**config.mk**
```make
export PLATFORM = asap7
export DESIGN_NAME = clk_rst_seq
export DESIGN_NICKNAME = d
export VERILOG_FILES = /design/src/rtl/clk_rst_seq.sv
export SDC_FILE = /design/constraint.sdc
export NUM_CORES = 1
export LEC_CHECK = 0
export BUFFER_PORTS_ARGS = -buffer_cell BUFx4_ASAP7_75t_R
export CORE_AREA = 1 1 9.7 9.9
export CORNER = BC
export DETAILED_ROUTE_END_ITERATION = 10
export DIE_AREA = 0 0 10.7 10.9
export GPL_ROUTABILITY_DRIVEN = 0
export PLACE_DENSITY = 0.66
export SYNTH_ARGS = -nofsm -noshare
export SYNTH_HDL_FRONTEND = slang
export SYNTH_SLANG_ARGS = --single-unit
```
**constraint.sdc**
```tcl
# times in ps, capacitances in fF
create_clock -name clk -period 270 [get_ports clk]
set_input_delay 13.5 -clock clk [delete_from_list [all_inputs] [get_ports clk]]
set_output_delay 13.5 -clock clk [all_outputs]
set_load 1 [all_outputs]
```
**src/rtl/clk_rst_seq.sv**
```systemverilog
// clk_rst_seq: DCM reset/lock sequencer with lock-timeout retry
// and staged, ordered release of three downstream resets.
module clk_rst_seq #(
  parameter int RST_CYCLES   = 8,
  parameter int LOCK_TIMEOUT = 4096,
  parameter int STAGE_DELAY  = 16,
  parameter int MAX_RETRY    = 4
) (
  input  logic       clk,
  input  logic       rstN,
  input  logic       swRst,
  input  logic       dcmLocked,
  output logic       dcmRst,
  output logic [2:0] rstOut,
  output logic       ready,
  output logic [3:0] retryCnt,
  output logic       lockErr
);

  localparam int M0   = (RST_CYCLES > LOCK_TIMEOUT) ? RST_CYCLES : LOCK_TIMEOUT;
  localparam int MAXC = (M0 > STAGE_DELAY) ? M0 : STAGE_DELAY;
  localparam int CW   = $clog2(MAXC + 1);

  localparam logic [CW-1:0] RST_LAST = CW'(RST_CYCLES - 1);
  localparam logic [CW-1:0] TO_LAST  = CW'(LOCK_TIMEOUT - 1);
  localparam logic [CW-1:0] STG_LAST = CW'(STAGE_DELAY - 1);
  localparam logic [3:0]    MAXR     = 4'(MAX_RETRY);

  typedef enum logic [2:0] {
    S_DCMRST,
    S_WAIT,
    S_REL,
    S_RUN,
    S_FAIL
  } state_t;

  state_t        state_q;
  logic [CW-1:0] cnt_q;
  logic [1:0]    stg_q;
  logic          s1_q, s2_q;
  logic          dcmRst_q, ready_q, lockErr_q;
  logic [2:0]    rstOut_q;
  logic [3:0]    retry_q, retry_d;
  logic          lockS;

  assign lockS = s2_q;

  always_comb begin
    retry_d = retry_q;
    if (retry_q != 4'hF) retry_d = retry_q + 4'd1;
  end

  always_ff @(posedge clk or negedge rstN) begin
    if (!rstN) begin
      s1_q <= 1'b0;
      s2_q <= 1'b0;
    end else begin
      s1_q <= dcmLocked;
      s2_q <= s1_q;
    end
  end

  always_ff @(posedge clk or negedge rstN) begin
    if (!rstN) begin
      state_q   <= S_DCMRST;
      cnt_q     <= '0;
      stg_q     <= 2'd0;
      dcmRst_q  <= 1'b1;
      rstOut_q  <= 3'b111;
      ready_q   <= 1'b0;
      retry_q   <= 4'd0;
      lockErr_q <= 1'b0;
    end else if (swRst) begin
      state_q   <= S_DCMRST;
      cnt_q     <= '0;
      stg_q     <= 2'd0;
      dcmRst_q  <= 1'b1;
      rstOut_q  <= 3'b111;
      ready_q   <= 1'b0;
      retry_q   <= 4'd0;
      lockErr_q <= 1'b0;
    end else begin
      unique case (state_q)
        S_DCMRST: begin
          if (cnt_q == RST_LAST) begin
            state_q  <= S_WAIT;
            cnt_q    <= '0;
            dcmRst_q <= 1'b0;
          end else begin
            cnt_q <= cnt_q + CW'(1);
          end
        end
        S_WAIT: begin
          // Lock wins over a coincident timeout
          if (lockS) begin
            state_q <= S_REL;
            cnt_q   <= '0;
            stg_q   <= 2'd0;
          end else if (cnt_q == TO_LAST) begin
            retry_q  <= retry_d;
            cnt_q    <= '0;
            dcmRst_q <= 1'b1;
            if (retry_d >= MAXR) begin
              state_q   <= S_FAIL;
              lockErr_q <= 1'b1;
            end else begin
              state_q <= S_DCMRST;
            end
          end else begin
            cnt_q <= cnt_q + CW'(1);
          end
        end
        S_REL: begin
          if (!lockS) begin
            state_q  <= S_DCMRST;
            cnt_q    <= '0;
            stg_q    <= 2'd0;
            dcmRst_q <= 1'b1;
            rstOut_q <= 3'b111;
          end else if (cnt_q == STG_LAST) begin
            cnt_q           <= '0;
            rstOut_q[stg_q] <= 1'b0;
            if (stg_q == 2'd2) begin
              state_q <= S_RUN;
              ready_q <= 1'b1;
            end else begin
              stg_q <= stg_q + 2'd1;
            end
          end else begin
            cnt_q <= cnt_q + CW'(1);
          end
        end
        S_RUN: begin
          if (!lockS) begin
            state_q  <= S_DCMRST;
            cnt_q    <= '0;
            stg_q    <= 2'd0;
            dcmRst_q <= 1'b1;
            rstOut_q <= 3'b111;
            ready_q  <= 1'b0;
          end
        end
        S_FAIL: begin
          dcmRst_q  <= 1'b1;
          rstOut_q  <= 3'b111;
          lockErr_q <= 1'b1;
        end
        default: begin
          state_q <= S_DCMRST;
          cnt_q   <= '0;
        end
      endcase
    end
  end

  assign dcmRst   = dcmRst_q;
  assign rstOut   = rstOut_q;
  assign ready    = ready_q;
  assign retryCnt = retry_q;
  assign lockErr  = lockErr_q;

endmodule

```
==> flow_summary.yaml, run 1 <==
sta:
  fin_crit_sh_pct: 90.48
  hold_ws_ps: 5.725
  finalMaxSlewViolations: 0
  finClkSkew_ps: 3.382
  report.final.hold_viol_count: 0
  worst_slack_ps: 25.71
  fmax_ghz: 4.093
  min_period_ps: 244.3
  slew_headroom_pct: 73.67
  fin_setup_tns_ps: 0
  setup_violations: 0
  rsz0062_at_grt: "false"
  worst_pin_slew_ps: 84.26
synth:
  synth_area_leaders: "DFFASRHQNx1 39%, INVx1 5.1%, AO21x1 4.8%, OA21x2 4.5%, OR3x1 4.2%"
  ys_types: 35
  synth_commonest_cells: "34 x INVx1, 30 x DFFASRHQNx1, 16 x AO21x1"
  netlist_instances: 227
  yosys.area.top_type: "DFFASRHQNx1"
  synth.most_common_cell: "INVx1"
  ys.flop_type: "DFFASRHQNx1"
  netlist.area_leader.share_pct: 38.84
  ys_warn_count: 1
  ys_seq_area_share_pct: 38.84
  async_reset_ff_share_pct: 100.0
  avgSynthCellArea_um2: 0.1290
  synth_seq_cells: 30
  netlist_area_um2: 29.28
power:
  p_sw_w: 0.0001965
  cellPowerDensity_mw_per_mm2: 14410
  p_int_w: 0.0003127
  p_leak_nw: 19.09
  switching_share_pct: 38.59
  max-vdd-ir-drop_v: 0.002704
  p_comb_share_pct: 45.9
  pwr-share-clk_pct: 25.0
  p_seq_share_pct: 29.1
grt:
  grt_pass1_wl_um: 930
  grtUsagem3_pct: 12.02
  use_m2_pct: 14.00
  grt_usage_pct: 6.048
  use_m4_pct: 1.276
  top_usage_layer: "M2"
  grt_max_degree: 27
  grt_pass1_vias: 2077
  overflow: 0
clocking:
  clk_path_buf_depth: 2
  post_cts_resized: 0
  cts_tree: "done"
  clock_latency_ps: 37
  clkTransAtPathRegs_ps: 21
  cts.sinks: 30
  htree_num_levels: 2
  numCtsBuffers: 5
  clockRootBuffer: "BUFx2"
cells_and_area:
  num_antenna_cells: 0
  utilization_pct: 47.34
  final_area_um2: 35.34
  n_fill_cell: 420
  final_nets: 289
  syn2layout_area_growth_pct: 20.72
  drive_above_1_share_pct: 32.52
  seqCellArea_um2: 11.37
  multi_input_area_um2: 15.85
setup_path:
  path_class: "reg2reg"
  critical_path.endpoint_type: "register"
  crit_path_start_kind: "register"
  r2r.worst_path.cells: 6
  crit_fanout: 6
  cp_slowest_stage_delay_ps: 55
  crit_slowest_cell: "DFFASRHQNx1"
  worst_ep_required_time_ps: 295
  crit_arrival_ps: 269
  path_cells: "OR5x1 > OR5x2 > OR3x2 > OR2x2 > NOR2x1 > OA21x2"
detailed_routing:
  drt-wirelength-per-cell_um: 1.517
  postRouteAntennaNets: 0
  num_vias: 2168
  dr.pass1.iters: 4
  viasPerCell: 6.194
  remaining_drc_errors: 0
  drtIter0Drc: 48
  routed_wl_um: 531
min_path:
  hold_class: "in2reg"
  whs_path_depth: 3
place:
  io_buffers: 13
  placed_area_um2: 33.91
  hpwl_um: 397.1
  pre_cts_slack_ps: 30.37
floorplanning:
  fp.dieH_um: 10.90
  die_x_um: 10.70
  ios: 14
  row_count: 32
  dieArea_um2: 116.6
  fp.coreArea_um2: 74.65
  initial_core_util_pct: 39.22
flow_run:
  drv_cap: 0
run_status:
  status: "finished, final reports clean"
-- path summary, 6_finish.rpt --
kind	from	end	slack, ps
worst max-delay path	cnt_q[6]	retryCnt[3]	26
worst min-delay path	swRst	lockErr	6
worst max register to register	cnt_q[6]	retryCnt[3]	26
worst min register to register	s1_q	lockS	31
max in group asynchronous	rstN	state_q[0]	205
min in group asynchronous	rstN	dcmRst	7
-- metrics by stage --
stage	cells	total power, W
after global placement	334	0.0003818
final	350	0.0005093
after CTS	349	0.0005128
after detailed placement	334	0.0003830
after floorplan	256	0.0003407
after global routing	350	0.0005310
-- critical path: cells and delay by family, from the launching register on --
family / cells / cell delay, ps
AND/OR/NAND/NOR: 5 / 157
flip-flops: 1 / 55
AO/OA/AOI/OAI: 1 / 18
-- kinds of logic (layout without fill, tap and decap cells) --
kind of cell | after synthesis | after routing | share of synthesized area [%]
flip-flops | 30 | 30 | 38.84
buffers and inverters | 41 | 71 | 6.873
other | 1 | 30 | 0.1494
AND/OR/NAND/NOR | 86 | 86 | 27.79
AO/OA/AOI/OAI | 69 | 69 | 26.34
-- per-layer routing --
metal  wire length [µm]  part of all wire, %
M2                  214                   40
M3                  275                   52
M4                   29                  5.5
M5                   13                  2.4
M6                    0                    0
M7                    0                    0
-- sequential cells by signal (all words and copies together) (netlist names) --
register and cells:
rstOut 3, s1_q 1, state_q 3, lockErr 1, stg_q 2, dcmRst 1
retryCnt 4, lockS 1, cnt_q 13, ready 1
-- power groups by stage --
stage	Combinational [W]	Sequential, W	Clock, W
final	0.000234	0.000148	0.000127
after global routing	0.000246	0.000150	0.000136
after CTS	0.000234	0.000148	0.000131
after detailed placement	0.000231	0.000152	0
after global placement	0.000230	0.000152	0
after floorplan	0.000191	0.000150	0
-- what timing repair did --
action	CTS	global route
hold buffers	7	1
setup buffers	0	0
endpoints found under the setup margin	0	0
hold endpoints to repair	33	1
-- area by class of cell --
class	count	share of cell area (%)
clock buffers	8	2.393
multi-input cells	155	44.84
tie cells	30	3.713
well taps	64	5.281
flip-flops and latches	30	32.18
inverters	34	4.208
repair buffers	29	7.384
-- placed cells by master (no fill, tap or decap), drive strengths merged, types with 2 or more instances in the layout --
cell type and count:
OR2 5, NOR2 12, OR5 4, NAND2 12, OA21 13, BUF 37
INV 34, OA211 9, AO32 2, TIEHI 30, AO21 22, OAI21 8
AOI21 4, AO22 6, AND5 6, DFFASRHQN 30, AND4 3, OR4 2
AND3 10, AND2 14, OR3 17
No activity file was read; power rests on OpenSTA's default activity.
==> run 2, diff against run 1 <==
--- a/config.mk
+++ b/config.mk
@@ -8,10 +8,12 @@
 export BUFFER_PORTS_ARGS = -buffer_cell BUFx4_ASAP7_75t_R
 export CORE_AREA = 1 1 9.7 9.9
 export CORNER = BC
+export CTS_CLUSTER_DIAMETER = 10
 export DETAILED_ROUTE_END_ITERATION = 10
 export DIE_AREA = 0 0 10.7 10.9
 export GPL_ROUTABILITY_DRIVEN = 0
 export PLACE_DENSITY = 0.66
+export REMOVE_ABC_BUFFERS = 1
 export SYNTH_ARGS = -nofsm -noshare
 export SYNTH_HDL_FRONTEND = slang
 export SYNTH_SLANG_ARGS = --single-unit
==> run 2 against run 1 <==
  * Clock power is 14% lower
  * Fmax is 2.0% lower
  * Flip-flop and latch count stayed put
  * Non-clock buffer count is 2 higher
  * Sequential power hardly changed
  * Critical path type unchanged
  * Utilization hardly changed
  * Register-to-register slack worse by 5 ps
  * Power is 1.7% lower
  * Highest routed layer unchanged
  * Final area hardly changed
  * Die area stayed put
  * Critical endpoint unchanged
  * Sequential share of layout area hardly changed
==> flow_summary.yaml, run 2 (synthesis results as in run 1) <==
run_status:
  status: "finished, final reports clean"
setup_path:
  critical_path.endpoint_type: "register"
  path_class: "reg2reg"
  crit_fanout: 8
  crit_arrival_ps: 275
  crit_path_start_kind: "register"
  worst_ep_required_time_ps: 296
power:
  max-vdd-ir-drop_v: 0.003171
  cellPowerDensity_mw_per_mm2: 14160
  p_leak_nw: 19.09
clocking:
  numCtsBuffers: 5
  clockRootBuffer: "BUFx2"
  htree_num_levels: 2
  clk_path_buf_depth: 2
  clock_latency_ps: 38
  cts_tree: "done"
  cts_setup_buffers: 0
  clkTransAtPathRegs_ps: 24
  cts.sinks: 30
floorplanning:
  ios: 14
  row_count: 32
  fp.coreArea_um2: 74.65
  dieArea_um2: 116.6
  fp.dieH_um: 10.90
  initial_core_util_pct: 39.22
  die_x_um: 10.70
sta:
  slew_headroom_pct: 72.93
  setup_violations: 0
  fin_crit_sh_pct: 92.36
  fmax_ghz: 4.010
  fin_setup_tns_ps: 0
  finClkSkew_ps: 3.523
  min_period_ps: 249.4
  rsz0062_at_grt: "false"
  worst_pin_slew_ps: 86.61
  hold_ws_ps: 2.560
  finalMaxSlewViolations: 0
  report.final.hold_viol_count: 0
grt:
  grt_pass1_wl_um: 941
  overflow: 0
  grt_max_degree: 27
  grt_pass1_vias: 2129
  grt_usage_pct: 6.192
detailed_routing:
  drt-wirelength-per-cell_um: 1.599
  viasPerCell: 6.511
  m2Wirelength_um: 225
  dr_wl_m3_um: 280
  postRouteAntennaNets: 0
  num_vias: 2292
  remaining_drc_errors: 0
  dr.pass1.iters: 4
  route.m4.wl_um: 46
  drtIter0Drc: 86
  routed_wl_um: 563
  highest_layer: "M5"
cells_and_area:
  layout_commonest_cell: "INVx1"
  drive_above_1_share_pct: 32.99
  num_antenna_cells: 0
  n_fill_cell: 422
  final_cell_mix: "34 x INVx1, 30 x DFFASRHQNx1, 30 x TIEHIx1"
  top_register: "cnt_q"
  final_nets: 291
  largest_reg_flops: 13
  syn2layout_area_growth_pct: 20.77
place:
  io_buffers: 13
  hpwl_um: 399.6
min_path:
  hold_class: "in2reg"
flow_run:
  drv_cap: 0
run 2: area by class of cell:
class | count | area, µm² | share of cell area, %
repair buffers | 31 | 2.785 | 7.876
flip-flops and latches | 30 | 11.37 | 32.16
clock buffers | 6 | 0.5395 | 1.526
multi-input cells | 155 | 15.85 | 44.82
clock inverters | 2 | 0.1458 | 0.4124
well taps | 64 | 1.866 | 5.278
inverters | 34 | 1.487 | 4.206
tie cells | 30 | 1.312 | 3.711
run 2: worst paths after layout:
check	startpoint	end	slack, ps	cells after the start
worst max-delay path	cnt_q[3]	retryCnt[3]	21	6
worst min-delay path	swRst	lockErr	3	3
worst max register to register	cnt_q[3]	retryCnt[3]	21	6
worst min register to register	s1_q	lockS	32	1
max in group asynchronous	rstN	s1_q	204	5
min in group asynchronous	rstN	rstOut[2]	5	4
run 2: metrics by stage:
step	util (%)	cell area (µm²)	worst slack (ps)	cells	total power (W)
after floorplan	-	30.02	27.68	249	0.0003345
after global placement	45.66	34.09	26.14	336	0.0003898
after detailed placement	45.66	34.09	24.11	336	0.0003915
after CTS	47.27	35.28	20.06	351	0.0005028
after global routing	47.36	35.36	12.08	352	0.0005202
final	47.36	35.36	20.62	352	0.0005006
run 2: report_power, final:
part / switching [W] / internal (W) / total [W]
Sequential: 0.0000157 / 0.000130 / 0.000146
Combinational: 0.000128 / 0.000118 / 0.000247
Clock: 0.0000631 / 0.0000455 / 0.000109
run 2: what timing repair did:
item | in CTS | in global routing
hold endpoints to repair | 33 | 1
resized for setup | 0 | 0
hold buffers | 7 | 1
run 2: worst max-delay path, stage by stage, from the launching register on:
cell	delay, ps
DFFASRHQNx1	53
OR5x1	51
OR5x2	52
OR3x2	30
OR2x2	20
NOR2x1	11
OA21x2	18
run 2: per-layer routing:
| metal | GRT usage, % | up-vias |
|---|---|---|
| M2 | 14.72 | 1280 |
| M7 | 0 | - |
| M6 | 0 | 0 |
| M3 | 11.92 | 107 |
| M1 | - | 890 |
| M4 | 2.055 | 15 |
| M5 | 1.592 | 0 |
==> run 3, diff against run 2 <==
--- a/config.mk
+++ b/config.mk
@@ -12,7 +12,7 @@
 export DETAILED_ROUTE_END_ITERATION = 10
 export DIE_AREA = 0 0 10.7 10.9
 export GPL_ROUTABILITY_DRIVEN = 0
-export PLACE_DENSITY = 0.66
+export PLACE_DENSITY = 0.68
 export REMOVE_ABC_BUFFERS = 1
 export SYNTH_ARGS = -nofsm -noshare
 export SYNTH_HDL_FRONTEND = slang
==> constraint.sdc (replaced) <==
# times in ps, capacitances in fF
create_clock -name clk -period 220 [get_ports clk]
set_input_delay 11 -clock clk [delete_from_list [all_inputs] [get_ports clk]]
set_output_delay 11 -clock clk [all_outputs]
set_load 1 [all_outputs]
==> run 3 against run 2 <==
  * Critical path type unchanged
  * Worst setup slack got worse by 18 ps
  * Largest cell class unchanged
  * Hold slack got worse by 1.7 ps
  * First-iteration DRC count fell by 13%
  * Power rose by 36%
  * Register-to-register slack got worse by 18 ps
  * Critical endpoint is now stg_q[0]
  * Global-route usage rose by 0.23 points
==> flow_summary.yaml, run 3 (synthesis results as in run 1) <==
grt:
  grt_pass1_vias: 2197
  grt_max_degree: 29
  overflow: 0
  grt_usage_pct: 6.422
  grtUsagem3_pct: 13.33
  use_m2_pct: 14.53
  use_m4_pct: 1.914
  top_usage_layer: "M2"
  grt_pass1_wl_um: 973
cells_and_area:
  n_fill_cell: 398
  syn2layout_area_growth_pct: 33.66
  top_register: "cnt_q"
  final_cell_mix: "39 x BUFx3, 34 x INVx1, 30 x DFFASRHQNx1, 30 x TIEHIx1, 16 x AO21x1"
  layout_commonest_cell: "BUFx3"
  final_nets: 325
  largest_reg_flops: 13
  drive_above_1_share_pct: 40.99
  num_antenna_cells: 0
  utilization_pct: 52.42
  final_area_um2: 39.13
setup_path:
  path_cells: "BUFx3 > AND5x2 > AND5x2 > AO211x2 > OA211x2 > AND3x1 > OR2x2"
  crit_arrival_ps: 242
  rrSetupSlack_ps: 2
  cp_slowest_stage_delay_ps: 45
  crit_path_start_kind: "register"
  crit_fanout: 4
  crit_slowest_cell: "DFFASRHQNx1"
  crit_top_cell: "AND5x2"
  path_class: "reg2reg"
  critical_path.endpoint_type: "register"
  worst_ep_required_time_ps: 245
floorplanning:
  ios: 14
  fp.dieH_um: 10.90
  row_count: 32
  dieArea_um2: 116.6
  die_x_um: 10.70
  initial_core_util_pct: 39.22
  fp.coreArea_um2: 74.65
detailed_routing:
  drtIter0Drc: 75
  remaining_drc_errors: 0
  dr.pass1.iters: 4
  postRouteAntennaNets: 0
  drt-wirelength-per-cell_um: 1.588
  num_vias: 2413
  routed_wl_um: 613
  viasPerCell: 6.251
power:
  p_int_w: 0.0004236
  p_leak_nw: 24.29
  p_sw_w: 0.0002593
  max-vdd-ir-drop_v: 0.004462
  switching_share_pct: 37.96
  p_seq_share_pct: 25.2
  pwr-share-clk_pct: 23.6
  cellPowerDensity_mw_per_mm2: 17450
  p_comb_share_pct: 51.3
sta:
  fmax_ghz: 4.597
  hold_ws_ps: 0.8592
  min_period_ps: 217.5
  worst_pin_slew_ps: 93.32
  report.final.hold_viol_count: 0
  finClkSkew_ps: 4.014
  finalMaxSlewViolations: 0
  rsz0062_at_grt: "true"
  worst_slack_ps: 2.461
  fin_crit_sh_pct: 98.88
  setup_violations: 0
  slew_headroom_pct: 70.84
  fin_setup_tns_ps: 0
clocking:
  clkTransAtPathRegs_ps: 23
  clockRootBuffer: "BUFx2"
  clk_path_buf_depth: 2
  numCtsBuffers: 5
  clock_latency_ps: 38
  cts.sinks: 30
  htree_num_levels: 2
  cts_tree: "done"
flow_run:
  drv_cap: 0
place:
  pre_cts_slack_ps: -9.723
  hpwl_um: 434.1
  placed_area_um2: 36.36
  io_buffers: 13
run_status:
  status: "finished, final reports clean"
min_path:
  hold_class: "in2async"
[run 3: changes by cell type in the layout (fill, tap and decap cells not counted), sizes merged]
cell and change:
OA21 +1, INV -2, BUF +35
[run 3: metrics by stage]
step                total power (W)  instances
floorplan                 0.0004105        249
global placement          0.0005042        360
detailed placement        0.0005058        360
CTS                       0.0006704        379
global route              0.0007040        386
finish                    0.0006829        386
[run 3: cell type report]
class	count	area [µm²]	area share (%)
repair buffers	64	5.832	14.90
well taps	64	1.866	4.769
flip-flops and latches	30	11.37	29.06
clock buffers	8	0.8456	2.161
tie cells	30	1.312	3.353
multi-input cells	156	16.42	41.95
inverters	34	1.487	3.800
[run 3: worst max-delay path: cells and delay by family, from the launching register on]
kind            cells  cell delay, ps
compound gates      2              47
simple gates        4              96
flops               1              45
buf+inv             1              16
[run 3: final timing paths]
check | start | endpoint | depth (start not counted)
max | cnt_q[9] | stg_q[0] | 7
min | rstN | dcmRst | 4
max reg2reg | cnt_q[9] | stg_q[0] | 7
min reg2reg | s1_q | lockS | 1
max in group asynchronous | rstN | rstOut[1] | 5
min in group clk | swRst | lockErr | 4
[run 3: power by group through the flow]
stage                     Combinational (W)  Clock, W  Sequential, W
after floorplan                    0.000210         0       0.000200
after global placement             0.000328         0       0.000176
after detailed placement           0.000329         0       0.000176
after CTS                          0.000337  0.000161       0.000172
after global routing               0.000365  0.000166       0.000173
final                              0.000350  0.000161       0.000172
[run 3: layer usage]
layer / up-vias / wire [µm]
M2: 1355 / 260
M3: 84 / 314
M7: - / 0
M1: 960 / -
M6: 0 / 0
M4: 14 / 28
M5: 0 / 9
[run 3: repair_timing]
item	4_1_cts	5_1_grt
endpoints found under the hold margin	33	1
hold buffers	8	1
pin swaps	5	7
setup buffers	3	5
resized for setup	2	2
gates cloned	0	1
setup endpoints to repair	17	15
